### config.mk
export PLATFORM = ihp-sg13g2
export DESIGN_NAME = buffer_mux_rr
export DESIGN_NICKNAME = d
export VERILOG_FILES = /design/src/rtl/buffer_mux_rr.sv
export SDC_FILE = /design/constraint.sdc
export NUM_CORES = 1
export LEC_CHECK = 0
export BUFFER_PORTS_ARGS = -buffer_cell sg13g2_buf_2
export CELL_PAD_IN_SITES_DETAIL_PLACEMENT = 1
export CELL_PAD_IN_SITES_GLOBAL_PLACEMENT = 2
export CORE_MARGIN = 17
export CORE_UTILIZATION = 31
export CTS_CLUSTER_SIZE = 5
export DETAILED_ROUTE_END_ITERATION = 7
export PLACE_DENSITY = 0.83
export SETUP_SLACK_MARGIN = 0.02
export SYNTH_ARGS = -nofsm -noshare
export SYNTH_HDL_FRONTEND = slang
export SYNTH_SLANG_ARGS = --single-unit
### constraint.sdc
create_clock -name clk -period 2.6 [get_ports clk]
set_input_delay 0.26 -clock clk [delete_from_list [all_inputs] [get_ports clk]]
set_output_delay 0.26 -clock clk [all_outputs]
set_load 0.005 [all_outputs]
### src/rtl/buffer_mux_rr.sv
// Round-robin merge of NUM_CH valid/ready channels onto one registered output.
// Optional locked-packet stall timeout: define BUFMUX_TIMEOUT_EN.
module buffer_mux_rr #(
    parameter int NUM_CH  = 4,
    parameter int DATA_W  = 35,
    parameter int CH_W    = (NUM_CH > 1) ? $clog2(NUM_CH) : 1,
    parameter int TIMEOUT = 64
) (
    input  logic                     clk,
    input  logic                     reset,
    input  logic [NUM_CH*DATA_W-1:0] in_data,
    input  logic [NUM_CH-1:0]        in_valid,
    input  logic [NUM_CH-1:0]        in_more,
    output logic [NUM_CH-1:0]        in_ready,
    input  logic                     next_ready,
    input  logic                     mem_full,
    output logic [DATA_W-1:0]        out_data,
    output logic                     out_valid,
`ifdef BUFMUX_TIMEOUT_EN
    output logic [CH_W-1:0]          out_ch,
    output logic                     timeout_err
`else
    output logic [CH_W-1:0]          out_ch
`endif
);

    typedef enum logic {IDLE, LOCKED} state_t;

    state_t          state, state_nxt;
    logic [CH_W-1:0] ptr, ptr_nxt;
    logic [CH_W-1:0] lock_ch, lock_nxt;
    logic [CH_W-1:0] grant;
    logic            gnt_vld;
    logic            space;
    logic            xfer;
    logic            more;
    logic [DATA_W-1:0] word;

    function automatic logic [CH_W-1:0] inc_ch(input logic [CH_W-1:0] c);
        int n;
        n = int'(c) + 1;
        if (n >= NUM_CH) n = 0;
        return CH_W'(n);
    endfunction

`ifdef BUFMUX_TIMEOUT_EN
    localparam int CNT_W = $clog2(TIMEOUT + 1);
    logic [CNT_W-1:0] stall_cnt, cnt_nxt;
    logic             stall_inc;
    logic             tmo;
`endif

    // Grant, handshake and transfer decode
    always_comb begin : out_comb
        int idx;
        idx     = 0;
        grant   = lock_ch;
        gnt_vld = 1'b0;
        space   = !mem_full && (!out_valid || next_ready);
        if (state == LOCKED) begin
            grant   = lock_ch;
            gnt_vld = 1'b1;
        end else begin
            // Walk backwards so the channel closest to ptr wins
            for (int k = NUM_CH - 1; k >= 0; k--) begin
                idx = int'(ptr) + k;
                if (idx >= NUM_CH) idx = idx - NUM_CH;
                if (in_valid[idx]) begin
                    grant   = CH_W'(idx);
                    gnt_vld = 1'b1;
                end
            end
        end
        in_ready = '0;
        if (space && gnt_vld) in_ready[grant] = 1'b1;
        xfer = space && gnt_vld && in_valid[grant];
        more = in_more[grant];
        word = in_data[grant*DATA_W +: DATA_W];
    end

    always_comb begin : next_comb
        state_nxt = state;
        ptr_nxt   = ptr;
        lock_nxt  = lock_ch;
`ifdef BUFMUX_TIMEOUT_EN
        stall_inc = (state == LOCKED) && !in_valid[lock_ch] && space;
        tmo       = stall_inc && (stall_cnt == CNT_W'(TIMEOUT - 1));
`endif
        unique case (state)
            IDLE: begin
                if (xfer) begin
                    if (more) begin
                        state_nxt = LOCKED;
                        lock_nxt  = grant;
                    end else begin
                        ptr_nxt = inc_ch(grant);
                    end
                end
            end
            LOCKED: begin
                if (xfer && !more) begin
                    state_nxt = IDLE;
                    ptr_nxt   = inc_ch(lock_ch);
                end
`ifdef BUFMUX_TIMEOUT_EN
                else if (tmo) begin
                    state_nxt = IDLE;
                    ptr_nxt   = inc_ch(lock_ch);
                end
`endif
            end
            default: state_nxt = IDLE;
        endcase
`ifdef BUFMUX_TIMEOUT_EN
        cnt_nxt = stall_cnt;
        if (state_nxt != LOCKED || xfer)
            cnt_nxt = '0;
        else if (stall_inc)
            cnt_nxt = stall_cnt + 1'b1;
`endif
    end

    always_ff @(posedge clk or negedge reset) begin
        if (!reset) begin
            state     <= IDLE;
            ptr       <= '0;
            lock_ch   <= '0;
            out_data  <= '0;
            out_valid <= 1'b0;
            out_ch    <= '0;
`ifdef BUFMUX_TIMEOUT_EN
            stall_cnt   <= '0;
            timeout_err <= 1'b0;
`endif
        end else begin
            state   <= state_nxt;
            ptr     <= ptr_nxt;
            lock_ch <= lock_nxt;
            if (xfer) begin
                out_data  <= word;
                out_ch    <= grant;
                out_valid <= 1'b1;
            end else if (next_ready) begin
                out_valid <= 1'b0;
            end
`ifdef BUFMUX_TIMEOUT_EN
            stall_cnt   <= cnt_nxt;
            timeout_err <= tmo;
`endif
        end
    end

endmodule

==> results of run 1 <==
==> cell type report <==
| cell class | instances | area [um^2] | area share, % |
|---|---|---|---|
| multi-input combinational | 130 | 2630 | 38.1 |
| timing repair buffer | 222 | 1970 | 28.6 |
| clock inverter | 5 | 27.2 | 0.394 |
| clock buffer | 9 | 131 | 1.89 |
| inverter | 6 | 32.7 | 0.473 |
| sequential | 43 | 2110 | 30.5 |
==> worst max-delay path, stage by stage (launching register included) <==
cell and delay (ns):
dfrbpq_1 0.19, buf_1 0.17, nor2b_2 0.07, o21ai_1 0.16, a221oi_1 0.11, a21oi_1 0.20
buf_1 0.22, buf_1 0.17, buf_1 0.25, mux4_1 0.29, mux2_1 0.11
==> metrics by stage <==
step | total power (uW) | cell area, um^2 | setup WS [ns]
4_1_cts | 3900 | 6900 | 0.467
3_5_place_dp | 3610 | 6750 | 0.477
2_1_floorplan | 3030 | 4980 | 1.09
6_report | 3840 | 6900 | 0.548
3_3_place_gp | 3560 | 6750 | 0.577
5_1_grt | 4060 | 6900 | 0.341
==> state kept, by name, indices dropped and copies added (netlist names) <==
register   flops
state          1
out_ch         2
out_valid      1
out_data      35
ptr            2
lock_ch        2
==> final timing paths <==
check | slack, ns | start | depth (start not counted) | to
min reg2reg | 0.32 | ptr[0] | 1 | ptr[0]
min in group asynchronous | 0.28 | reset | 1 | out_data[15]
min | 0.18 | next_ready | 2 | out_valid
max | 0.55 | ptr[0] | 10 | out_data[13]
max reg2reg | 0.55 | ptr[0] | 10 | out_data[13]
max in group asynchronous | 1.76 | reset | 3 | out_valid
==> cell usage after synthesis (all sizes together) <==
cell     n  area [um^2]
dfrbpq  43         2110
mux2    42          762
mux4    36         1370
buf     16          205
nor2    10         76.2
nand2    7         50.8
inv      6         32.7
o21ai    5         45.4
nor2b    4         43.5
nor3     4         36.3
a221oi   3         43.5
nand2b   3         27.2
nand3    3         27.2
a21o     2         25.4
a21oi    2         18.1
a22oi    2         21.7
nand3b   2         25.4
and2     1         9.07
and3     1         12.7
or2      1         9.07
or3      1         12.7
xnor2    1         14.5
==> logic make-up after synthesis <==
logic type / after synthesis
simple gates: 37
flops: 43
xor+xnor: 1
compound gates: 14
buf+inv: 22
mux: 78
==> layout by cell type, fill, tap and decap left out <==
master | Yosys | final
buf_2 | 6 | 196
dfrbpq_1 | 43 | 43
mux2_1 | 42 | 42
mux4_1 | 36 | 36
buf_1 | 3 | 25
inv_1 | 6 | 11
buf_4 | 4 | 10
nor2_1 | 9 | 9
nand2_1 | 7 | 7
o21ai_1 | 5 | 5
nor3_1 | 4 | 4
nand2b_1 | 3 | 3
a221oi_1 | 3 | 3
nand3_1 | 3 | 3
nor2b_2 | 2 | 2
a21oi_1 | 2 | 2
nor2b_1 | 2 | 2
a22oi_1 | 2 | 2
a21o_1 | 2 | 2
nand3b_1 | 2 | 2
nor2_2 | 1 | 1
or3_1 | 1 | 1
and2_1 | 1 | 1
and3_1 | 1 | 1
or2_1 | 1 | 1
xnor2_1 | 1 | 1
==> layer usage <==
| layer | part of all wire [%] | vias to the layer above | wire [um] |
|---|---|---|---|
| Metal3 | 45 | 17 | 6720 |
| Metal2 | 54 | 1040 | 8000 |
| Metal5 | 0 | - | 0 |
| Metal4 | 0.35 | 0 | 51 |
| Metal1 | - | 1267 | - |
==> power groups by stage <==
stage	Clock, uW	Combinational, uW	Sequential, uW
5_1_grt	328	2210	1520
3_3_place_gp	0	2050	1500
2_1_floorplan	0	1550	1490
4_1_cts	298	2100	1500
6_report	287	2060	1490
3_5_place_dp	0	2100	1510
==> results.ini, run 1 <==
[status]
status = finished, final reports clean

[routing]
wirelength_um = 14800
vias_per_cell = 5.60
drc = 0
first_pass_iters = 4
vias = 2324
wl_per_cell_um = 35.6
ant_nets = 0
drt_iter0_drc = 173

[clocking]
cts_setup_buffers = 0
clockBufferDepth = 2
cts.sinks = 43
numCtsBuffers = 9
cts_max_level = 3
hold_buffers = 0
ctsRootBufferMaster = buf_4
post_cts_resized = 0
worstSkewPairLatency_ns = 0.23
cts_tree = built
path_clk_slew_ns = 0.05

[yosys]
yosys_warnings = 1
syn-cell-area_mm2 = 0.00498
synth_cell_types = 27
syn_nets = 347
synth_xor_area_share_pct = 0.292
synth-seq-cells = 43
seq_area_frac_synth_pct = 42.3
synth_simple_gate_area_share_pct = 6.64
syn_inst = 195
synth_comb_area_leader = multiplexers
synthMuxAreaShare_pct = 42.9
synth-compound-area-share_pct = 3.10
syn_area_per_cell_um2 = 25.5

[global_routing]
grt.metal2_usage_pct = 18.6
grt_most_used_layer = Metal2
grt_first_pass_wirelength_um = 21200
metal4_usage_pct = 0
grt_overflow = 0
gr-usage-metal3_pct = 12.2
grt_max_degree = 9
grt_pass1_vias = 2665
track_usage_pct = 7.51
grt_antenna_before_repair = 0

[die]
die_area_mm2 = 0.0258
die_h_um = 161
start_util_pct = 31.6
nWellTaps = 0
core-area_mm2 = 0.0157
die_w_um = 161
io_pins = 194
rows = 33

[critical_path]
end_kind = flop
cp.required_ns = 2.72
crit_arrival_ns = 2.17
crit_type = reg2reg
critical_path.max_fanout = 8
cp-start-kind = flop

[layout]
stdcell_count = 415
final_nets = 564
n_antenna_cell = 0
drive_gt1_share_pct = 50.4
syn_to_final_growth_pct = 38.7
fillCellCount = 1072
final_core_util_pct = 43.8

[power_and_ir_drop]
p_switching_uw = 1020
clkPwrFrac_pct = 7.5
p_seq_share_pct = 38.8
p_comb_share_pct = 53.7
power.leakage_uw = 0.564
p_per_area_mw_per_mm2 = 556
sw_frac_of_total_pct = 26.5
intPower_uw = 2820
ir_drop_mv = 6.39

[sta]
worst_slew_pin_slew_ns = 0.368
finalSetupViolations = 0
whs_ns = 0.176
drv_slew = 0
finalSetupTns_ns = 0
fmax_ghz = 0.487
min_period_ns = 2.05
relSlewSlack_pct = 85.3
hold_viol_final = 0
fanout_violations = 0
finalCritPeriodShare_pct = 78.9
skew_ns = 0.00829
rsz0062_at_grt = false

[placement]
place_hpwl_um = 13000
gp_congestion = 0.545
place_inst = 401
port_buffers = 193

[job]
cap_violations = 0

[worst_hold_path]
holdCritPathClass = in2reg

Note: power is estimated with default switching activity, not from simulation.
==> run 2: changes to the inputs <==
- CORE_UTILIZATION: 31 -> 26
- PLACE_DENSITY: 0.83 -> 0.74
- clock period: 2.6 -> 1.8 ns (I/O delays scaled with it)
==> run 2 against run 1 <==
Against the previous run:
- clock skew down 0.0022 ns
- clock-buffer cell count did not move
- critical path depth increased by 1
- cell area rose by 2.1%
- via count up 1.5%
- die area rose by 15%
- fmax increased by 23%
- largest power group unchanged
- sequential cell count stayed put
- setup slack worse by 0.42 ns
- highest routed layer unchanged
- first-iteration DRC count decreased by 34%
==> results.ini, run 2 (synthesis gave the netlist of run 1 again) <==
[critical_path]
crit_arrival_ns = 1.78
critPathSlowestCell = dfrbpq_1
critical_path.max_fanout = 8
cp.required_ns = 1.91
cp-start-kind = flop
crit_chain = buf_2 > nor2b_2 > o21ai_1 > a221oi_1 > a21oi_1 > buf_2 > buf_8 > buf_4 > buf_1 > mux4_1 > mux2_1
slowest_delay_ns = 0.19
crit_type = reg2reg
crit_top_cell = buf_2
end_kind = flop

[die]
start_util_pct = 26.5
nWellTaps = 0
die_w_um = 172
core-area_mm2 = 0.0187
die_h_um = 172
die_area_mm2 = 0.0297
rows = 36
io_pins = 194

[routing]
vias = 2360
first_pass_iters = 4
wl_per_cell_um = 35.7
ant_nets = 0
wirelength_um = 14900
drt_iter0_drc = 115
drc = 0
vias_per_cell = 5.66

[sta]
finalSetupTns_ns = 0
skew_ns = 0.00604
hold_viol_final = 0
min_period_ns = 1.67
rsz0062_at_grt = true
worst_slew_pin_slew_ns = 0.304
fmax_ghz = 0.600
finalSetupViolations = 0
fanout_violations = 0
drv_slew = 0
finalCritPeriodShare_pct = 92.7
relSlewSlack_pct = 87.9

[global_routing]
grt_max_degree = 9
track_usage_pct = 6.49
grt_antenna_before_repair = 0
grt_first_pass_wirelength_um = 21100
grt_overflow = 0
grt_pass1_vias = 2765

[layout]
syn_to_final_growth_pct = 41.6
drive_gt1_share_pct = 53.7
final_cell_mix = buf_2, mux2_1, dfrbpq_1
fillCellCount = 1314
largest_reg_flops = 35
top_register = out_data
layout_commonest_cell = buf_2
final_nets = 566
n_antenna_cell = 0

[power_and_ir_drop]
sw_frac_of_total_pct = 26.5
clkPwrFrac_pct = 7.3
power.leakage_uw = 0.745
p_comb_share_pct = 55.0
p_per_area_mw_per_mm2 = 812
p_seq_share_pct = 37.8
power_uw = 5720
ir_drop_mv = 8.77
intPower_uw = 4200
p_switching_uw = 1520

[clocking]
clockBufferDepth = 2
path_clk_slew_ns = 0.05
cts.sinks = 43
worstSkewPairLatency_ns = 0.23
numCtsBuffers = 9
cts_max_level = 3
ctsRootBufferMaster = buf_4
cts_tree = built
hold_buffers = 0

[placement]
port_buffers = 193
gp_congestion = 0.582
place_hpwl_um = 12800

[worst_hold_path]
holdCritPathClass = in2reg

[job]
cap_violations = 0

[status]
status = finished, final reports clean

==> run 2: cell types whose count changed in the layout (fill, tap and decap cells not counted) <==
cell / previous run / this run
dfrbpq_1: 43 / 42
buf_8: 0 / 4
buf_4: 10 / 17
dfrbpq_2: 0 / 1
nor3_2: 0 / 1
buf_1: 25 / 14
buf_2: 196 / 198
nor3_1: 4 / 3
==> run 2: worst paths after layout <==
path | from | end | slack, ns | depth (start not counted)
min in group asynchronous | reset | out_data[8] | 0.17 | 1
max | ptr[0] | out_data[16] | 0.13 | 11
min | next_ready | out_valid | 0.1 | 2
max in group asynchronous | reset | out_data[27] | 1.11 | 3
min reg2reg | out_ch[0] | out_ch[0] | 0.31 | 1
max reg2reg | ptr[0] | out_data[16] | 0.13 | 11
==> run 2: power groups by stage <==
| stage | clock, uW | combinational (uW) | sequential [uW] |
|---|---|---|---|
| after floorplan | 0 | 2230 | 2150 |
| after global placement | 0 | 3130 | 2170 |
| after detailed placement | 0 | 3150 | 2180 |
| after CTS | 433 | 3150 | 2170 |
| after global routing | 472 | 3370 | 2210 |
| final | 415 | 3150 | 2160 |
==> run 2: stage by stage <==
| step | cells | hold WS [ns] | utilization [%] | instance area (um^2) | worst slack, ns |
|---|---|---|---|---|---|
| after floorplan | 195 | 0.254 | - | 4980 | 0.320 |
| after global placement | 402 | 0.301 | 36.5 | 6840 | 0.0975 |
| after detailed placement | 402 | 0.303 | 36.5 | 6840 | 0.0722 |
| after CTS | 416 | 0.0875 | 37.3 | 6990 | 0.0702 |
| after global routing | 417 | 0.0817 | 37.6 | 7050 | -0.0136 |
| final | 417 | 0.0983 | 37.6 | 7050 | 0.132 |
==> run 2: worst max-delay path, delay by kind of cell (launching register included) <==
family,cells,cell delay [ns]
flip-flops,1,0.19
buffers and inverters,5,0.67
AO/OA/AOI/OAI,3,0.38
multiplexers,2,0.26
AND/OR/NAND/NOR,1,0.05
==> run 2: layout make-up <==
type                    count  area, um^2  area share (%)
multi-input cells         130        2640            37.5
repair buffers            224        2110            29.9
flip-flops and latches     43        2110            29.9
inverters                   6        32.7           0.463
clock inverters             5        27.2           0.386
clock buffers               9         131            1.85
==> run 2: metal layers <==
metal   track usage (%)  share of wire [%]  routed length, um  up-vias
Metal1                -                  -                  -     1272
Metal2             15.3                 52               7810     1070
Metal3             11.1                 47               6950       18
Metal4           0.0770               0.78                116        0
Metal5                0                  0                  0        -
==> run 2: what timing repair did <==
action                                  in CTS  in global routing
endpoints found under the setup margin       0                 36
setup buffers                                0                  1
resized for setup                            0                 10
==> run 3: changes to the inputs <==
- PLACE_DENSITY: 0.74 -> 0.83
==> run 3 against run 2 <==
Against the previous run:
- final cell count up 1.9%
- clock-buffer cell count unchanged
- clock skew up 0.0044 ns
- sequential power about the same
- worst hold slack worse by 0.0032 ns
- combinational power about the same
==> results.ini, run 3 (synthesis gave the netlist of run 1 again) <==
[placement]
place_hpwl_um = 13400
port_buffers = 193
pre_cts_ws_ns = 0.0201
gp_congestion = 0.530

[global_routing]
grt_pass1_vias = 2731
grt_first_pass_wirelength_um = 21500
grt_antenna_before_repair = 0
grt_max_degree = 9
track_usage_pct = 6.60
grt_overflow = 0

[critical_path]
critical_path.max_fanout = 7
r2r-start = ptr[1]
crit_type = reg2reg
cp.required_ns = 1.91
cp-start-kind = flop
crit_path_end = out_data[34]
crit_arrival_ns = 1.79
r2r_cells = 10
r2r_slack_ns = 0.12
crit_start = ptr[1]
end_kind = flop
rr_endpoint = out_data[34]

[routing]
first_pass_iters = 4
wl_per_cell_um = 36.3
wirelength_um = 15400
vias = 2432
ant_nets = 0
drt_iter0_drc = 132
vias_per_cell = 5.72
drc = 0

[layout]
largest_reg_flops = 35
final_cell_mix = buf_2, mux2_1, dfrbpq_1
final_nets = 574
n_antenna_cell = 0
final_core_util_pct = 37.8
layout_commonest_cell = buf_2
drive_gt1_share_pct = 52.7
syn_to_final_growth_pct = 42.5
top_register = out_data

[clocking]
clockBufferDepth = 2
cts_max_level = 3
cts.sinks = 43
numCtsBuffers = 9
cts_tree = built
ctsRootBufferMaster = buf_4
path_clk_slew_ns = 0.05
worstSkewPairLatency_ns = 0.24

[die]
nWellTaps = 0
io_pins = 194
die_w_um = 172
core-area_mm2 = 0.0187
start_util_pct = 26.5
die_area_mm2 = 0.0297
rows = 36
die_h_um = 172

[sta]
hold_viol_final = 0
fmax_ghz = 0.595
fanout_violations = 0
relSlewSlack_pct = 87.6
finalWorstSetupSlack_ns = 0.120
finalSetupViolations = 0
finalCritPeriodShare_pct = 93.3
drv_slew = 0
worst_slew_pin_slew_ns = 0.311
rsz0062_at_grt = true
skew_ns = 0.0104
min_period_ns = 1.68

[status]
status = finished, final reports clean

[power_and_ir_drop]
ir_drop_mv = 6.56
power.leakage_uw = 0.742
p_per_area_mw_per_mm2 = 812

[worst_hold_path]
holdCritPathClass = in2reg

[job]
cap_violations = 0

## run 3: stage by stage
| step | hold slack (ns) | cells | TNS (ns) | area [um^2] | power (uW) |
|---|---|---|---|---|---|
| 3_5_place_dp | 0.303 | 406 | 0 | 6840 | 5290 |
| 4_1_cts | 0.0828 | 422 | 0 | 7030 | 5760 |
| 6_report | 0.0951 | 425 | 0 | 7090 | 5760 |
| 5_1_grt | 0.0784 | 425 | -0.123 | 7090 | 6080 |
| 2_1_floorplan | 0.254 | 195 | 0 | 4980 | 4380 |
| 3_3_place_gp | 0.304 | 406 | 0 | 6840 | 5240 |
## run 3: critical path, cell delays in order, from the launching register on
cell,delay [ns]
dfrbpq_2,0.23
nor2b_2,0.13
o21ai_1,0.08
a221oi_1,0.19
a21oi_2,0.09
buf_1,0.09
a221oi_1,0.18
or2_1,0.16
buf_8,0.11
buf_2,0.12
mux2_1,0.17
## run 3: timing repair
item | 4_1_cts | 5_1_grt
pin swaps | 0 | 3
setup endpoints to repair | 3 | 33
hold buffers | 0 | 0
cloned | 0 | 0
resized for setup | 3 | 8
setup buffers | 2 | 3
## run 3: worst min path at each step
stage	slack, ns	cells past startpoint	start	endpoint
floorplan	0.25	1	next_ready	out_valid
global placement	0.30	1	out_ch[0]	out_ch[0]
detailed placement	0.30	1	out_ch[0]	out_ch[0]
CTS	0.08	2	next_ready	out_valid
global route	0.08	2	next_ready	out_valid
finish	0.1	2	next_ready	out_valid
## run 3: final cells by class
cell class / instances / area, um^2
fill: 1298 / 11700
clock inverter: 5 / 27.2
clock buffer: 9 / 131
timing repair buffer: 232 / 2150
multi-input combinational: 130 / 2640
inverter: 6 / 32.7
sequential: 43 / 2110
## run 3: where the power goes
part	switching (uW)	internal [uW]
registers	189	1990
logic	1120	2040
clock network	233	192
total	1540	4220
## run 3: metal layers
layer | share of wire, % | track usage [%] | wire, um | vias to the layer above
Metal5 | 0 | 0 | 0 | -
Metal4 | 1.4 | 0.246 | 215 | 0
Metal3 | 41 | 9.80 | 6350 | 24
Metal2 | 57 | 17.2 | 8840 | 1123
Metal1 | - | - | - | 1285
